<file path="config.mk">
export PLATFORM = asap7
export DESIGN_NAME = instr_loader
export DESIGN_NICKNAME = d
export VERILOG_FILES = /design/src/rtl/instr_loader_pkg.sv /design/src/rtl/instr_loader_word_assembler.sv /design/src/rtl/instr_loader.sv
export SDC_FILE = /design/constraint.sdc
export NUM_CORES = 1
export LEC_CHECK = 0
export BUFFER_PORTS_ARGS = -buffer_cell BUFx2_ASAP7_75t_R
export CAP_MARGIN = 10
export CORE_ASPECT_RATIO = 1.5
export CORE_UTILIZATION = 60
export CORNER = BC
export CTS_BUF_LIST = BUFx2_ASAP7_75t_R
export CTS_CLUSTER_SIZE = 10
export DETAILED_ROUTE_END_ITERATION = 7
export PLACE_DENSITY = 0.82
export SETUP_SLACK_MARGIN = 10.0
export SLEW_MARGIN = 20
export SYNTH_ARGS = -nofsm -noshare
export SYNTH_HDL_FRONTEND = slang
export SYNTH_HIERARCHICAL = 1
export SYNTH_MINIMUM_KEEP_SIZE = 0
export SYNTH_SLANG_ARGS = --single-unit
export TNS_END_PERCENT = 100
</file>
<file path="constraint.sdc">
# times in ps, capacitances in fF
create_clock -name clk -period 510 [get_ports clk]
set_input_delay 102 -clock clk [delete_from_list [all_inputs] [get_ports clk]]
set_output_delay 102 -clock clk [all_outputs]
set_load 1 [all_outputs]
</file>
<file path="src/rtl/instr_loader_pkg.sv">
// Shared types and constants for the boot-time instruction loader.
// Optional checksum feature: INSTR_LOADER_CHECKSUM_EN.
package instr_loader_pkg;

    localparam int BYTES_PER_WORD = 4;
    localparam int LEN_WIDTH      = 16;
    localparam int WORD_WIDTH     = 32;
    localparam int IDX_WIDTH      = $clog2(BYTES_PER_WORD);

    typedef enum logic [2:0] {
        ST_LEN0,
        ST_LEN1,
        ST_DATA,
        ST_CHK,
        ST_DONE,
        ST_ERR
    } state_e;

    function automatic logic state_accepts(input state_e s);
        return (s == ST_LEN0) || (s == ST_LEN1) ||
               (s == ST_DATA) || (s == ST_CHK);
    endfunction

endpackage

</file>
<file path="src/rtl/instr_loader_word_assembler.sv">
// Packs accepted bytes little-endian into 32-bit words; strobes word_valid_o
// combinationally on the 4th byte so the caller can register the full word.
module word_assembler
    import instr_loader_pkg::*;
(
    input  logic                  clk,
    input  logic                  rst,
    input  logic [7:0]            byte_i,
    input  logic                  xfer_i,
    input  logic                  clear_i,
    output logic [WORD_WIDTH-1:0] word_o,
    output logic                  word_valid_o
);

    localparam logic [IDX_WIDTH-1:0] LAST_IDX = IDX_WIDTH'(BYTES_PER_WORD - 1);

    logic [IDX_WIDTH-1:0]  idx_q, idx_d;
    logic [WORD_WIDTH-9:0] lanes_q, lanes_d;

    always_comb begin
        idx_d        = idx_q;
        lanes_d      = lanes_q;
        word_valid_o = 1'b0;
        word_o       = {byte_i, lanes_q};
        if (clear_i) begin
            idx_d   = '0;
            lanes_d = '0;
        end else if (xfer_i) begin
            idx_d = idx_q + IDX_WIDTH'(1);
            case (idx_q)
                IDX_WIDTH'(0): lanes_d[7:0]   = byte_i;
                IDX_WIDTH'(1): lanes_d[15:8]  = byte_i;
                IDX_WIDTH'(2): lanes_d[23:16] = byte_i;
                default:       lanes_d        = lanes_q;
            endcase
            if (idx_q == LAST_IDX) begin
                word_valid_o = 1'b1;
                lanes_d      = '0;
            end
        end
    end

    always_ff @(posedge clk) begin
        if (rst) begin
            idx_q   <= '0;
            lanes_q <= '0;
        end else begin
            idx_q   <= idx_d;
            lanes_q <= lanes_d;
        end
    end

endmodule

</file>
<file path="src/rtl/instr_loader.sv">
// Boot loader: LEN0/LEN1/payload[/CHK] byte frame -> sequential imem writes.
// Optional trailing XOR checksum byte: INSTR_LOADER_CHECKSUM_EN.
module instr_loader
    import instr_loader_pkg::*;
#(
    parameter int INSTR_WIDTH = 32,
    parameter int ADDR_WIDTH  = 8
) (
    input  logic                   clk,
    input  logic                   rst,
    input  logic [7:0]             byte_i,
    input  logic                   byte_valid_i,
    output logic                   byte_ready_o,
    input  logic                   start_i,
    output logic                   imem_we_o,
    output logic [ADDR_WIDTH-1:0]  imem_addr_o,
    output logic [INSTR_WIDTH-1:0] imem_data_o,
    output logic                   cpu_rst_o,
    output logic                   done_o,
    output logic                   err_o
);

    localparam logic [LEN_WIDTH:0] MAX_WORDS = (LEN_WIDTH + 1)'(1) << ADDR_WIDTH;

`ifdef INSTR_LOADER_CHECKSUM_EN
    localparam state_e END_STATE = ST_CHK;
    localparam logic   END_DONE  = 1'b0;
`else
    localparam state_e END_STATE = ST_DONE;
    localparam logic   END_DONE  = 1'b1;
`endif

    state_e                 state_q, state_d;
    logic [LEN_WIDTH-1:0]   len_q, len_d;
    logic [LEN_WIDTH-1:0]   cnt_q, cnt_d;
    logic [ADDR_WIDTH-1:0]  addr_q, addr_d;
    logic                   we_q, we_d;
    logic [INSTR_WIDTH-1:0] data_q, data_d;
    logic                   done_q, done_d;
    logic                   err_q, err_d;
    logic                   cpu_rst_q, cpu_rst_d;
`ifdef INSTR_LOADER_CHECKSUM_EN
    logic [7:0]             xor_q, xor_d;
`endif

    logic                   xfer;
    logic                   asm_clear;
    logic [WORD_WIDTH-1:0]  asm_word;
    logic                   asm_valid;
    logic [LEN_WIDTH-1:0]   n_words;
    logic [LEN_WIDTH-1:0]   cnt_inc;

    assign byte_ready_o = state_accepts(state_q);
    assign xfer         = byte_valid_i && byte_ready_o;
    assign n_words      = {byte_i, len_q[7:0]};
    assign cnt_inc      = cnt_q + LEN_WIDTH'(1);

    word_assembler u_asm (
        .clk          (clk),
        .rst          (rst),
        .byte_i       (byte_i),
        .xfer_i       (xfer && (state_q == ST_DATA)),
        .clear_i      (asm_clear),
        .word_o       (asm_word),
        .word_valid_o (asm_valid)
    );

    always_comb begin
        state_d   = state_q;
        len_d     = len_q;
        cnt_d     = cnt_q;
        addr_d    = addr_q;
        we_d      = 1'b0;
        data_d    = data_q;
        done_d    = done_q;
        err_d     = err_q;
        cpu_rst_d = cpu_rst_q;
        asm_clear = 1'b0;
`ifdef INSTR_LOADER_CHECKSUM_EN
        xor_d     = xor_q;
`endif
        // Address advances the cycle after each write strobe.
        if (we_q) begin
            addr_d = addr_q + ADDR_WIDTH'(1);
        end
        case (state_q)
            ST_LEN0: begin
                if (xfer) begin
                    len_d[7:0] = byte_i;
                    state_d    = ST_LEN1;
                end
            end
            ST_LEN1: begin
                if (xfer) begin
                    len_d = n_words;
                    if ({1'b0, n_words} > MAX_WORDS) begin
                        state_d = ST_ERR;
                        err_d   = 1'b1;
                    end else if (n_words == '0) begin
                        state_d = END_STATE;
                        if (END_DONE) begin
                            done_d    = 1'b1;
                            cpu_rst_d = 1'b0;
                        end
                    end else begin
                        state_d = ST_DATA;
                    end
                end
            end
            ST_DATA: begin
`ifdef INSTR_LOADER_CHECKSUM_EN
                if (xfer) begin
                    xor_d = xor_q ^ byte_i;
                end
`endif
                if (asm_valid) begin
                    we_d   = 1'b1;
                    data_d = INSTR_WIDTH'(asm_word);
                    cnt_d  = cnt_inc;
                    if (cnt_inc == len_q) begin
                        state_d = END_STATE;
                        if (END_DONE) begin
                            done_d    = 1'b1;
                            cpu_rst_d = 1'b0;
                        end
                    end
                end
            end
`ifdef INSTR_LOADER_CHECKSUM_EN
            ST_CHK: begin
                if (xfer) begin
                    if (byte_i == xor_q) begin
                        state_d   = ST_DONE;
                        done_d    = 1'b1;
                        cpu_rst_d = 1'b0;
                    end else begin
                        state_d = ST_ERR;
                        err_d   = 1'b1;
                    end
                end
            end
`endif
            ST_DONE, ST_ERR: begin
                if (start_i) begin
                    state_d   = ST_LEN0;
                    cpu_rst_d = 1'b1;
                    done_d    = 1'b0;
                    err_d     = 1'b0;
                    addr_d    = '0;
                    len_d     = '0;
                    cnt_d     = '0;
                    asm_clear = 1'b1;
`ifdef INSTR_LOADER_CHECKSUM_EN
                    xor_d     = '0;
`endif
                end
            end
            default: begin
                state_d = ST_LEN0;
            end
        endcase
    end

    always_ff @(posedge clk) begin
        if (rst) begin
            state_q   <= ST_LEN0;
            len_q     <= '0;
            cnt_q     <= '0;
            addr_q    <= '0;
            we_q      <= 1'b0;
            data_q    <= '0;
            done_q    <= 1'b0;
            err_q     <= 1'b0;
            cpu_rst_q <= 1'b1;
`ifdef INSTR_LOADER_CHECKSUM_EN
            xor_q     <= '0;
`endif
        end else begin
            state_q   <= state_d;
            len_q     <= len_d;
            cnt_q     <= cnt_d;
            addr_q    <= addr_d;
            we_q      <= we_d;
            data_q    <= data_d;
            done_q    <= done_d;
            err_q     <= err_d;
            cpu_rst_q <= cpu_rst_d;
`ifdef INSTR_LOADER_CHECKSUM_EN
            xor_q     <= xor_d;
`endif
        end
    end

    assign imem_we_o   = we_q;
    assign imem_addr_o = addr_q;
    assign imem_data_o = data_q;
    assign cpu_rst_o   = cpu_rst_q;
    assign done_o      = done_q;
    assign err_o       = err_q;

endmodule

</file>
==> results of run 1 <==
==> flip-flops by register name (all words and copies together), names as in the netlist <==
name	count
cpu_rst_o	1
u_asm/lanes_q	24
imem_we_o	1
imem_addr_o	8
done_o	1
len_q	16
state_q	3
imem_data_o	32
u_asm/idx_q	2
err_o	1
cnt_q	16
==> power by group through the flow <==
stage | Sequential [uW] | Clock, uW | Combinational [uW]
floorplan | 371 | 0 | 186
global route | 370 | 176 | 203
CTS | 368 | 167 | 196
finish | 368 | 166 | 197
detailed placement | 379 | 0 | 196
global placement | 379 | 0 | 192
==> kinds of logic after synthesis <==
logic type	Yosys count	synth area share (%)
buffers and inverters	139	10.3
DFF	105	40.7
xor gates and xnor gates	21	4.49
AOI/OAI and AO/OA	179	24.9
and+or+nand+nor	159	19.7
==> layout make-up <==
class	count	area (um2)
clock buffers	9	0.656
flip-flops and latches	105	30.6
clock inverters	7	1.43
inverters	93	4.08
well taps	100	2.92
multi-input cells	359	36.9
repair buffers	59	4.34
fillers	647	41.5
==> metal layers <==
layer	global-route usage, %	up-vias
M1	-	2088
M2	18.3	2814
M3	21.9	284
M4	1.96	72
M5	3.53	0
M6	0	0
M7	0	-
==> metrics by stage <==
| step | hold WS, ps | instances | total power (uW) | setup slack, ps |
|---|---|---|---|---|
| after global routing | 45.9 | 732 | 750 | 144 |
| after floorplan | 42.4 | 603 | 557 | 146 |
| after detailed placement | 43.3 | 716 | 575 | 138 |
| final | 44.8 | 732 | 732 | 153 |
| after CTS | 45.1 | 732 | 731 | 156 |
| after global placement | 43.0 | 716 | 571 | 146 |
==> worst reg2reg max path, delay by kind of cell (launching register included) <==
kind | cells | stage delay (ps)
simple gates | 6 | 139
compound gates | 3 | 54
flops | 1 | 63
buf+inv | 4 | 90
==> synth_stat cells <==
library cell	count	area, um2
BUFx2	35	2.55
XOR2x2	3	0.481
NAND2x2	1	0.146
XNOR2x2	17	2.73
NAND2x1	23	2.01
AO21x1	62	5.42
AND4x1	11	1.12
OA211x2	44	5.13
AO32x1	11	1.28
AOI21x1	1	0.117
BUFx3	8	0.700
DFFHQNx1	105	30.6
AO22x1	1	0.131
OR5x1	3	0.350
NAND3x1	4	0.642
AO31x2	1	0.233
NOR3x1	1	0.160
BUFx6f	3	0.437
OA33x2	1	0.146
AOI211x1	1	0.175
AND3x1	30	2.62
OAI21x1	12	1.40
INVx1	92	4.02
AND4x2	1	0.117
INVx2	1	0.0583
XNOR2x1	1	0.175
AND5x1	2	0.233
OA21x2	43	4.39
OAI22x1	2	0.292
OR2x2	11	0.962
OR3x1	22	1.92
OR4x1	10	1.02
AND2x2	15	1.31
NOR2x1	25	2.19
==> final timing paths <==
| kind | from | to | slack (ps) | cells past startpoint |
|---|---|---|---|---|
| hold / removal | u_asm/lanes_q[9]$_SDFFE_PP0P_ | u_asm/lanes_q[9]$_SDFFE_PP0P_ | 45 | 2 |
| setup reg to reg | state_q[1]$_SDFFE_PP0P_ | state_q[0]$_SDFFE_PP0P_ | 153 | 13 |
| hold reg to reg | u_asm/lanes_q[9]$_SDFFE_PP0P_ | u_asm/lanes_q[9]$_SDFFE_PP0P_ | 45 | 2 |
| setup / recovery | state_q[1]$_SDFFE_PP0P_ | state_q[0]$_SDFFE_PP0P_ | 153 | 13 |
==> reports/qor.csv, run 1 <==
stage,metric,value,unit
final_layout,antenna cell count,0,
sta,Finish-stage setup viols,0,
global_route,gr usage total,9.52,%
clocking,setup repair bufs after CTS,0,
setup_path,"Cell Chain, Critical Path","INVx1, AND3x1, AND2x2, INVx2, OR4x1, INVx1, BUFx3, OR3x1, AO21x1, AND2x2, OA211x2, AO32x1, AND2x2",
die,I/O Pins,57,
routing,Via Count,5258,
placement,Area after DPL,78.9,um2
setup_path,required time of the critical path,553,ps
setup_path,worst path arrival time,401,ps
logic_synthesis,Cells after Synth,603,
final_layout,"commonest non-fill, non-tap cell in the layout",DFFHQNx1,
die,die width,11.1,um
logic_synthesis,Yosys warnings,33,
sta,clock skew after layout,6.51,ps
die,FP Rows,50,
clocking,CTS tree,built,
routing,1st-pass router iterations,4,
sta,Final period util,70.1,%
setup_path,CP max stage delay,63,ps
die,area of the core,122,um2
power,switching portion of total power,33.9,%
logic_synthesis,Synthesized Nets,615,
power,Net Sw Power,248,uW
setup_path,CP max stage cell,DFFHQNx1,
logic_synthesis,syn avg cell area,0.125,um2
routing,M3 wire len,764,um
power,Power Density,9040,nW/um2
final_layout,Layout Area Growth over Synthesis,7.51,%
power,Worst VDD drop,2.59,mV
routing,Vias/cell,7.18,
power,part of the power in combinational logic,27.0,%
setup_path,Critical Path Start Type,flop,
die,initial core utilization,61.5,%
global_route,Overflow after GRT,0,
setup_path,CP most frequent cell,AND2x2,
sta,endpoints failing hold,0,
sta,RSZ-0062 raised after global routing,no,
clocking,Post-CTS Hold Buffers,0,
routing,1st-iter DRT viols,116,
clocking,root buf cell,BUFx2,
final_layout,nets,639,
power,Flop pwr share,50.3,%
logic_synthesis,Synth Register Bits,105,
sta,fmax,2800,MHz
die,die height,15.7,um
final_layout,Final Util,66.1,%
clocking,CTS Sinks,105,
clocking,clock-pin slew on the worst setup and hold paths,43,ps
power,clock power share,22.7,%
sta,fin crit period,357,ps
final_layout,cell area after layout,81.0,um2
run_status,status,"complete, no violations",
final_layout,share of cells above drive strength 1,33.7,%
sta,"Slew Viols, Final",0,
clocking,CTS Buf Count,9,
routing,wire length on M2,456,um
setup_path,critical path class,flop to flop,
placement,Port Buffer Count,56,
final_layout,"commonest cells after routing, fill and taps aside","DFFHQNx1 (105), INVx1 (92), BUFx2 (65)",
routing,drt total wl,1360,um
setup_path,crit-path leading delay family,simple AND/OR/NAND/NOR gates,
power,internal power,483,uW
clocking,CTS Buffer Depth,2,
placement,post-DP HPWL,999,um
setup_path,"Buf+Inv Stages, Crit Path",4,
clocking,CTS H-Tree Depth,3,
routing,Top Metal Used,M5,
logic_synthesis,sequential area share after synthesis,40.7,%
sta,final setup TNS,0,ps
setup_path,Setup crit end kind,flop,
logic_synthesis,Post-Syn Area,75.3,um2
global_route,first-pass GRT wire length,2180,um
routing,Routed Antenna Nets,0,
routing,WL M4,87,um
die,die area,175,um2
global_route,pin count of the biggest net entering global routing,43,
run,Max-Cap Viols,0,
clocking,PostCTS Resize Cnt,0,
min_path,Hold Crit Class,flop to flop,
sta,relative slew slack,43.0,%
routing,DRC violations left,0,
logic_synthesis,Yosys cell types,34,
sta,Worst-Margin Slew,182,ps
setup_path,"Max FO, Critical Path",34,
global_route,vias in the first global route,4934,
power,Lkg Pwr,0.0538,uW
routing,Wirelength per Cell,1.86,um
placement,final RePlAce weighted congestion,0.585,
clocking,"Clk Latency, worst-skew pair",56,ps
(Power assumes the default switching activity.)
==> run 2, diff against run 1 <==
Clock period 510 ps to 340 ps, I/O delays scaled along.
==> run 2 against run 1 <==
Effect of this change: flip-flop and latch count did not move; die area unchanged; wire length decreased by 0.15%; clock skew grew 0.59 ps; sequential share of layout area hardly changed; combinational power up 53%; setup slack lost 120 ps; largest cell class unchanged.
==> reports/qor.csv, run 2 (synthesized netlist as in run 1, its figures left out) <==
stage,metric,value,unit,change
run_status,status,"complete, no violations",,unchanged
setup_path,critical path class,flop to flop,,unchanged
clocking,CTS Buf Count,9,,unchanged
sta,clock skew after layout,7.10,ps,was 6.51 ps
placement,Port Buffer Count,56,,unchanged
placement,final RePlAce weighted congestion,0.614,,was 0.585
run,Max-Cap Viols,0,,unchanged
die,I/O Pins,57,,unchanged
setup_path,worst r2r src,state_q[1]$_SDFFE_PP0P_,,unchanged
placement,post-DP HPWL,1010,um,was 999 um
setup_path,"Cell Chain, Critical Path","INVx1, AND3x1, AND2x4, INVx2, OR4x1, INVx1, NAND2x1, OR2x2, INVx3, AND3x1, AO21x1",,"was INVx1, AND3x1, AND2x2, INVx2, OR4x1, INVx1, BUFx3, OR3x1, AO21x1, AND2x2, OA211x2, AO32x1, AND2x2"
die,FP Rows,50,,unchanged
routing,Routed Antenna Nets,0,,unchanged
global_route,vias in the first global route,4916,,was 4934
global_route,gr usage total,9.63,%,was 9.52%
die,die area,175,um2,unchanged
min_path,Hold Crit Class,input port to flop,,was flop to flop
routing,1st-pass router iterations,3,,was 4
setup_path,required time of the critical path,384,ps,was 553 ps
sta,Finish-stage setup viols,0,,unchanged
sta,fmax,3210,MHz,was 2800 MHz
global_route,first-pass GRT wire length,2210,um,was 2180 um
sta,relative slew slack,61.7,%,was 43.0%
sta,fin crit period,312,ps,was 357 ps
clocking,CTS Buffer Depth,2,,unchanged
setup_path,Critical Path Start Type,flop,,unchanged
clocking,setup repair bufs after CTS,0,,unchanged
final_layout,share of cells above drive strength 1,34.2,%,was 33.7%
clocking,"Clk Latency, worst-skew pair",55,ps,was 56 ps
final_layout,antenna cell count,0,,unchanged
global_route,pin count of the biggest net entering global routing,43,,unchanged
routing,drt total wl,1360,um,about the same
die,die width,11.1,um,unchanged
power,Flop pwr share,50.5,%,was 50.3%
global_route,Overflow after GRT,0,,unchanged
sta,RSZ-0062 raised after global routing,no,,unchanged
die,initial core utilization,61.5,%,unchanged
min_path,Hold EP,u_asm/lanes_q[10]$_SDFFE_PP0P_,,was u_asm/lanes_q[9]$_SDFFE_PP0P_
power,Lkg Pwr,0.0541,uW,was 0.0538 uW
die,die height,15.7,um,unchanged
setup_path,"reg-to-reg slack, setup",28,ps,was 153 ps
routing,Wirelength per Cell,1.85,um,was 1.86 um
power,part of the power in combinational logic,27.8,%,was 27.0%
routing,Vias/cell,7.14,,was 7.18
setup_path,CP max stage cell,DFFHQNx1,,unchanged
setup_path,"Max FO, Critical Path",18,,was 34
sta,Final WS setup,28.1,ps,was 153 ps
final_layout,nets,642,,was 639
clocking,clock-pin slew on the worst setup and hold paths,40,ps,was 43 ps
routing,Via Count,5245,,was 5258
power,clock power share,21.7,%,was 22.7%
placement,pre-CTS WS,36.5,ps,was 138 ps
sta,Final period util,91.7,%,was 70.1%
power,Net Sw Power,363,uW,was 248 uW
final_layout,Layout Area Growth over Synthesis,7.65,%,was 7.51%
setup_path,R2R depth,11,,was 13
clocking,root buf cell,BUFx2,,unchanged
final_layout,"commonest cells after routing, fill and taps aside","DFFHQNx1 (105), INVx1 (91), BUFx2 (65)",,"was DFFHQNx1 (105), INVx1 (92), BUFx2 (65)"
routing,1st-iter DRT viols,113,,was 116
power,Power Density,13400,nW/um2,was 9040 nW/um2
sta,Worst-Margin Slew,123,ps,was 182 ps
sta,"Slew Viols, Final",0,,unchanged
power,Worst VDD drop,4.00,mV,was 2.59 mV
clocking,PostCTS Resize Cnt,0,,unchanged
setup_path,reg2reg end,cnt_q[8]$_SDFFE_PP0P_,,was state_q[0]$_SDFFE_PP0P_
final_layout,"commonest non-fill, non-tap cell in the layout",DFFHQNx1,,unchanged
sta,endpoints failing hold,0,,unchanged
setup_path,CP max stage delay,62,ps,was 63 ps
clocking,CTS tree,built,,unchanged
setup_path,worst path arrival time,355,ps,was 401 ps
power,internal power,722,uW,was 483 uW
routing,DRC violations left,0,,unchanged
setup_path,Setup crit end kind,flop,,unchanged
sta,final setup TNS,0,ps,unchanged
clocking,CTS H-Tree Depth,3,,unchanged
final_layout,Largest register FFs,32,,unchanged
clocking,CTS Sinks,105,,unchanged
die,area of the core,122,um2,unchanged
min_path,worst min-delay path startpoint,byte_i[2],,was u_asm/lanes_q[9]$_SDFFE_PP0P_
clocking,Post-CTS Hold Buffers,0,,unchanged
min_path,Hold Path Stages,2,,unchanged
final_layout,Filler Cell Count,672,,was 647
power,switching portion of total power,33.5,%,was 33.9%
==> run 2: power by group through the flow <==
stage | clock network (uW) | registers [uW] | logic [uW]
6_report | 236 | 548 | 302
5_1_grt | 249 | 550 | 312
4_1_cts | 238 | 548 | 301
3_5_place_dp | 0 | 565 | 299
3_3_place_gp | 0 | 565 | 295
2_1_floorplan | 0 | 556 | 279
==> run 2: worst max-delay path by stage <==
stage	to	startpoint
after floorplan	cnt_q[7]$_SDFFE_PP0P_	state_q[1]$_SDFFE_PP0P_
after global placement	cnt_q[5]$_SDFFE_PP0P_	state_q[1]$_SDFFE_PP0P_
after detailed placement	cnt_q[5]$_SDFFE_PP0P_	state_q[1]$_SDFFE_PP0P_
after CTS	cnt_q[8]$_SDFFE_PP0P_	state_q[1]$_SDFFE_PP0P_
after global routing	cnt_q[5]$_SDFFE_PP0P_	state_q[1]$_SDFFE_PP0P_
final	cnt_q[8]$_SDFFE_PP0P_	state_q[1]$_SDFFE_PP0P_
==> run 2: cell type report <==
cell class | count | area [um2] | share of cell area (%)
Inverter | 93 | 4.11 | 5.07
Tap cell | 100 | 2.92 | 3.60
Multi-Input combinational cell | 359 | 37.0 | 45.6
Clock inverter | 7 | 1.18 | 1.46
Timing Repair Buffer | 62 | 4.61 | 5.68
Clock buffer | 9 | 0.656 | 0.809
Sequential cell | 105 | 30.6 | 37.8
==> run 2: metal layers <==
metal	vias up	wire (um)	GRT usage (%)	part of all wire, %
M1	2094	-	-	-
M2	2848	461	18.4	34
M3	244	774	22.7	57
M4	59	70	1.41	5.1
M5	0	55	3.67	4.0
M6	0	0	0	0
M7	-	0	0	0
==> run 2: critical path: cells and delay by family (launching register included) <==
kind | cells | cell delay, ps
compound gates | 1 | 12
buf+inv | 4 | 77
flops | 1 | 62
simple gates | 6 | 145
==> run 2: per-stage QoR <==
step / power (uW) / hold WS, ps / util, % / instance area [um2] / instances
after global routing: 1110 / 31.3 / 66.2 / 81.1 / 735
after detailed placement: 865 / 43.5 / 64.7 / 79.2 / 719
after floorplan: 835 / 42.4 / - / 75.5 / 603
after global placement: 860 / 43.0 / 64.7 / 79.2 / 719
final: 1090 / 36.2 / 66.2 / 81.1 / 735
after CTS: 1090 / 34.4 / 66.2 / 81.1 / 735
==> run 3, diff against run 2 <==
Settings changed: PLACE_DENSITY 0.82 to 0.92.
==> run 3 against run 2 <==
Effect of this change: cell count rose by 0.27%; power rose by 0.23%; wire length rose by 3.1%; utilization rose by 0.11 points; sequential power barely moved; flip-flop and latch count did not move; combinational power barely moved; hold slack got worse by 0.45 ps; clock power barely moved; final area rose by 0.16%; non-clock buffer count rose by 2; global-route usage rose by 0.32 points; largest cell class unchanged; largest power group unchanged.
==> reports/qor.csv, run 3 (synthesized netlist as in run 1, its figures left out) <==
stage,metric,value,unit,change
run_status,status,"complete, no violations",,unchanged
routing,Wirelength per Cell,1.91,um,was 1.85 um
placement,final RePlAce weighted congestion,0.637,,was 0.614
die,initial core utilization,61.5,%,unchanged
setup_path,Setup crit end kind,flop,,unchanged
setup_path,worst r2r src,state_q[2]$_SDFFE_PP0P_,,was state_q[1]$_SDFFE_PP0P_
routing,M3 wire len,793,um,was 774 um
setup_path,R2R depth,10,,was 11
die,area of the core,122,um2,unchanged
sta,Worst-Margin Slew,125,ps,was 123 ps
setup_path,CP Capture Point,cnt_q[8]$_SDFFE_PP0P_,,unchanged
die,die height,15.7,um,unchanged
routing,DRC violations left,0,,unchanged
sta,endpoints failing hold,0,,unchanged
power,Lkg Pwr,0.0544,uW,was 0.0541 uW
sta,Finish-stage setup viols,0,,unchanged
global_route,Overflow after GRT,0,,unchanged
setup_path,worst path arrival time,363,ps,was 355 ps
die,I/O Pins,57,,unchanged
power,clock power share,21.8,%,was 21.7%
routing,WL M4,93,um,was 70 um
sta,fmax,3130,MHz,was 3210 MHz
global_route,vias in the first global route,5070,,was 4916
setup_path,Critical Path Start Type,flop,,unchanged
global_route,pin count of the biggest net entering global routing,37,,was 43
clocking,CTS Buf Count,9,,unchanged
die,FP Rows,50,,unchanged
setup_path,"reg-to-reg slack, setup",20,ps,was 28 ps
setup_path,"Buf+Inv Stages, Crit Path",3,,was 4
setup_path,crit path from,state_q[2]$_SDFFE_PP0P_,,was state_q[1]$_SDFFE_PP0P_
power,part of the power in combinational logic,27.8,%,about the same
global_route,first-pass GRT wire length,2290,um,was 2210 um
routing,Vias/cell,7.26,,was 7.14
placement,post-DP HPWL,1070,um,was 1010 um
routing,drt total wl,1400,um,was 1360 um
routing,Routed Antenna Nets,0,,unchanged
min_path,Hold Crit Class,input port to flop,,unchanged
run,Max-Cap Viols,0,,unchanged
sta,fin crit period,320,ps,was 312 ps
routing,1st-iter DRT viols,137,,was 113
final_layout,nets,644,,was 642
sta,clock skew after layout,6.01,ps,was 7.10 ps
clocking,"Clk Latency, worst-skew pair",54,ps,was 55 ps
setup_path,"Cell Chain, Critical Path","AND3x1, AND2x4, INVx2, OR4x1, INVx1, NAND2x1, OR2x2, INVx3, AND3x1, AO21x1",,"was INVx1, AND3x1, AND2x4, INVx2, OR4x1, INVx1, NAND2x1, OR2x2, INVx3, AND3x1, AO21x1"
clocking,clock-pin slew on the worst setup and hold paths,41,ps,was 40 ps
sta,relative slew slack,60.9,%,was 61.7%
power,Power Density,13400,nW/um2,about the same
placement,Port Buffer Count,56,,unchanged
power,Worst VDD drop,4.01,mV,was 4.00 mV
placement,Inst Count DP,721,,was 719
sta,Final period util,94.1,%,was 91.7%
clocking,CTS tree,built,,unchanged
setup_path,Critical Path Stages,10,,was 11
sta,RSZ-0062 raised after global routing,no,,unchanged
final_layout,"commonest non-fill, non-tap cell in the layout",DFFHQNx1,,unchanged
final_layout,Layout Area Growth over Synthesis,7.82,%,was 7.65%
routing,1st-pass router iterations,4,,was 3
final_layout,antenna cell count,0,,unchanged
global_route,gr usage total,9.95,%,was 9.63%
setup_path,critical path class,flop to flop,,unchanged
routing,wire length on M2,442,um,was 461 um
power,Net Sw Power,365,uW,was 363 uW
clocking,CTS Sinks,105,,unchanged
setup_path,CP max stage delay,62,ps,about the same
power,Flop pwr share,50.4,%,was 50.5%
power,total power,1090,uW,about the same
clocking,Post-CTS Hold Buffers,0,,unchanged
final_layout,Post-Layout Cell Count,737,,was 735
die,die width,11.1,um,unchanged
setup_path,"Max FO, Critical Path",18,,unchanged
final_layout,Largest register FFs,32,,unchanged
setup_path,crit-path leading delay family,simple AND/OR/NAND/NOR gates,,unchanged
clocking,CTS Buffer Depth,2,,unchanged
power,switching portion of total power,33.6,%,was 33.5%
setup_path,CP max stage cell,DFFHQNx1,,unchanged
final_layout,Final Util,66.3,%,was 66.2%
setup_path,reg2reg end,cnt_q[8]$_SDFFE_PP0P_,,unchanged
sta,"Slew Viols, Final",0,,unchanged
final_layout,share of cells above drive strength 1,34.4,%,was 34.2%
die,die area,175,um2,unchanged
final_layout,"commonest cells after routing, fill and taps aside","DFFHQNx1 (105), INVx1 (91), BUFx2 (65)",,unchanged
clocking,CTS H-Tree Depth,3,,unchanged
setup_path,required time of the critical path,383,ps,was 384 ps
setup_path,CP most frequent cell,AND3x1,,
sta,final setup TNS,0,ps,unchanged
routing,Via Count,5350,,was 5245
clocking,root buf cell,BUFx2,,unchanged
power,internal power,723,uW,was 722 uW
clocking,PostCTS Resize Cnt,0,,unchanged
clocking,setup repair bufs after CTS,0,,unchanged
[run 3: cell types whose count changed in the layout (fill, tap and decap cells not counted)]
cell	previous run	this run
INVx4	2	0
CKINVDCx8	0	1
INVx8	1	0
INVx5	1	2
CKINVDCx6p67	2	0
CKINVDCx5p33	0	1
BUFx3	6	8
INVx6	0	2
[run 3: layout make-up]
cell class	count	area, um2
fill	578	41.3
multi-input combinational	359	37.0
sequential	105	30.6
timing repair buffer	64	4.78
inverter	93	4.11
tap	100	2.92
clock inverter	7	1.14
clock buffer	9	0.656
[run 3: how the worst min path moves through the flow]
stage	startpoint	endpoint	slack [ps]	cells past startpoint
CTS	byte_i[2]	u_asm/lanes_q[10]$_SDFFE_PP0P_	35	2
global placement	u_asm/lanes_q[13]$_SDFFE_PP0P_	u_asm/lanes_q[13]$_SDFFE_PP0P_	43	2
detailed placement	u_asm/lanes_q[11]$_SDFFE_PP0P_	u_asm/lanes_q[11]$_SDFFE_PP0P_	44	2
finish	byte_i[5]	u_asm/lanes_q[13]$_SDFFE_PP0P_	36	2
floorplan	u_asm/lanes_q[10]$_SDFFE_PP0P_	u_asm/lanes_q[10]$_SDFFE_PP0P_	42	2
global route	byte_i[3]	u_asm/lanes_q[11]$_SDFFE_PP0P_	33	2
[run 3: stage by stage]
stage / area [um2] / setup slack [ps] / hold WS (ps)
after floorplan: 75.5 / 10.5 / 42.4
after global placement: 79.4 / 30.9 / 42.9
after detailed placement: 79.4 / 26.9 / 43.6
after CTS: 81.2 / 26.4 / 34.9
after global routing: 81.2 / 10.4 / 32.8
final: 81.2 / 20.1 / 35.8
[run 3: power by group through the flow]
stage	logic [uW]	clock network, uW	registers (uW)
finish	303	237	548
global route	314	248	551
CTS	301	236	548
detailed placement	299	0	566
global placement	295	0	565
floorplan	279	0	556
[run 3: routing by layer]
layer  vias to the layer above  GRT usage (%)  part of all wire (%)
M2                        2857           18.4                    31
M1                        2099              -                     -
M5                           0           4.28                   5.3
M6                           0              0                     0
M7                           -              0                     0
M4                          79           2.31                   6.6
M3                         315           22.9                    56
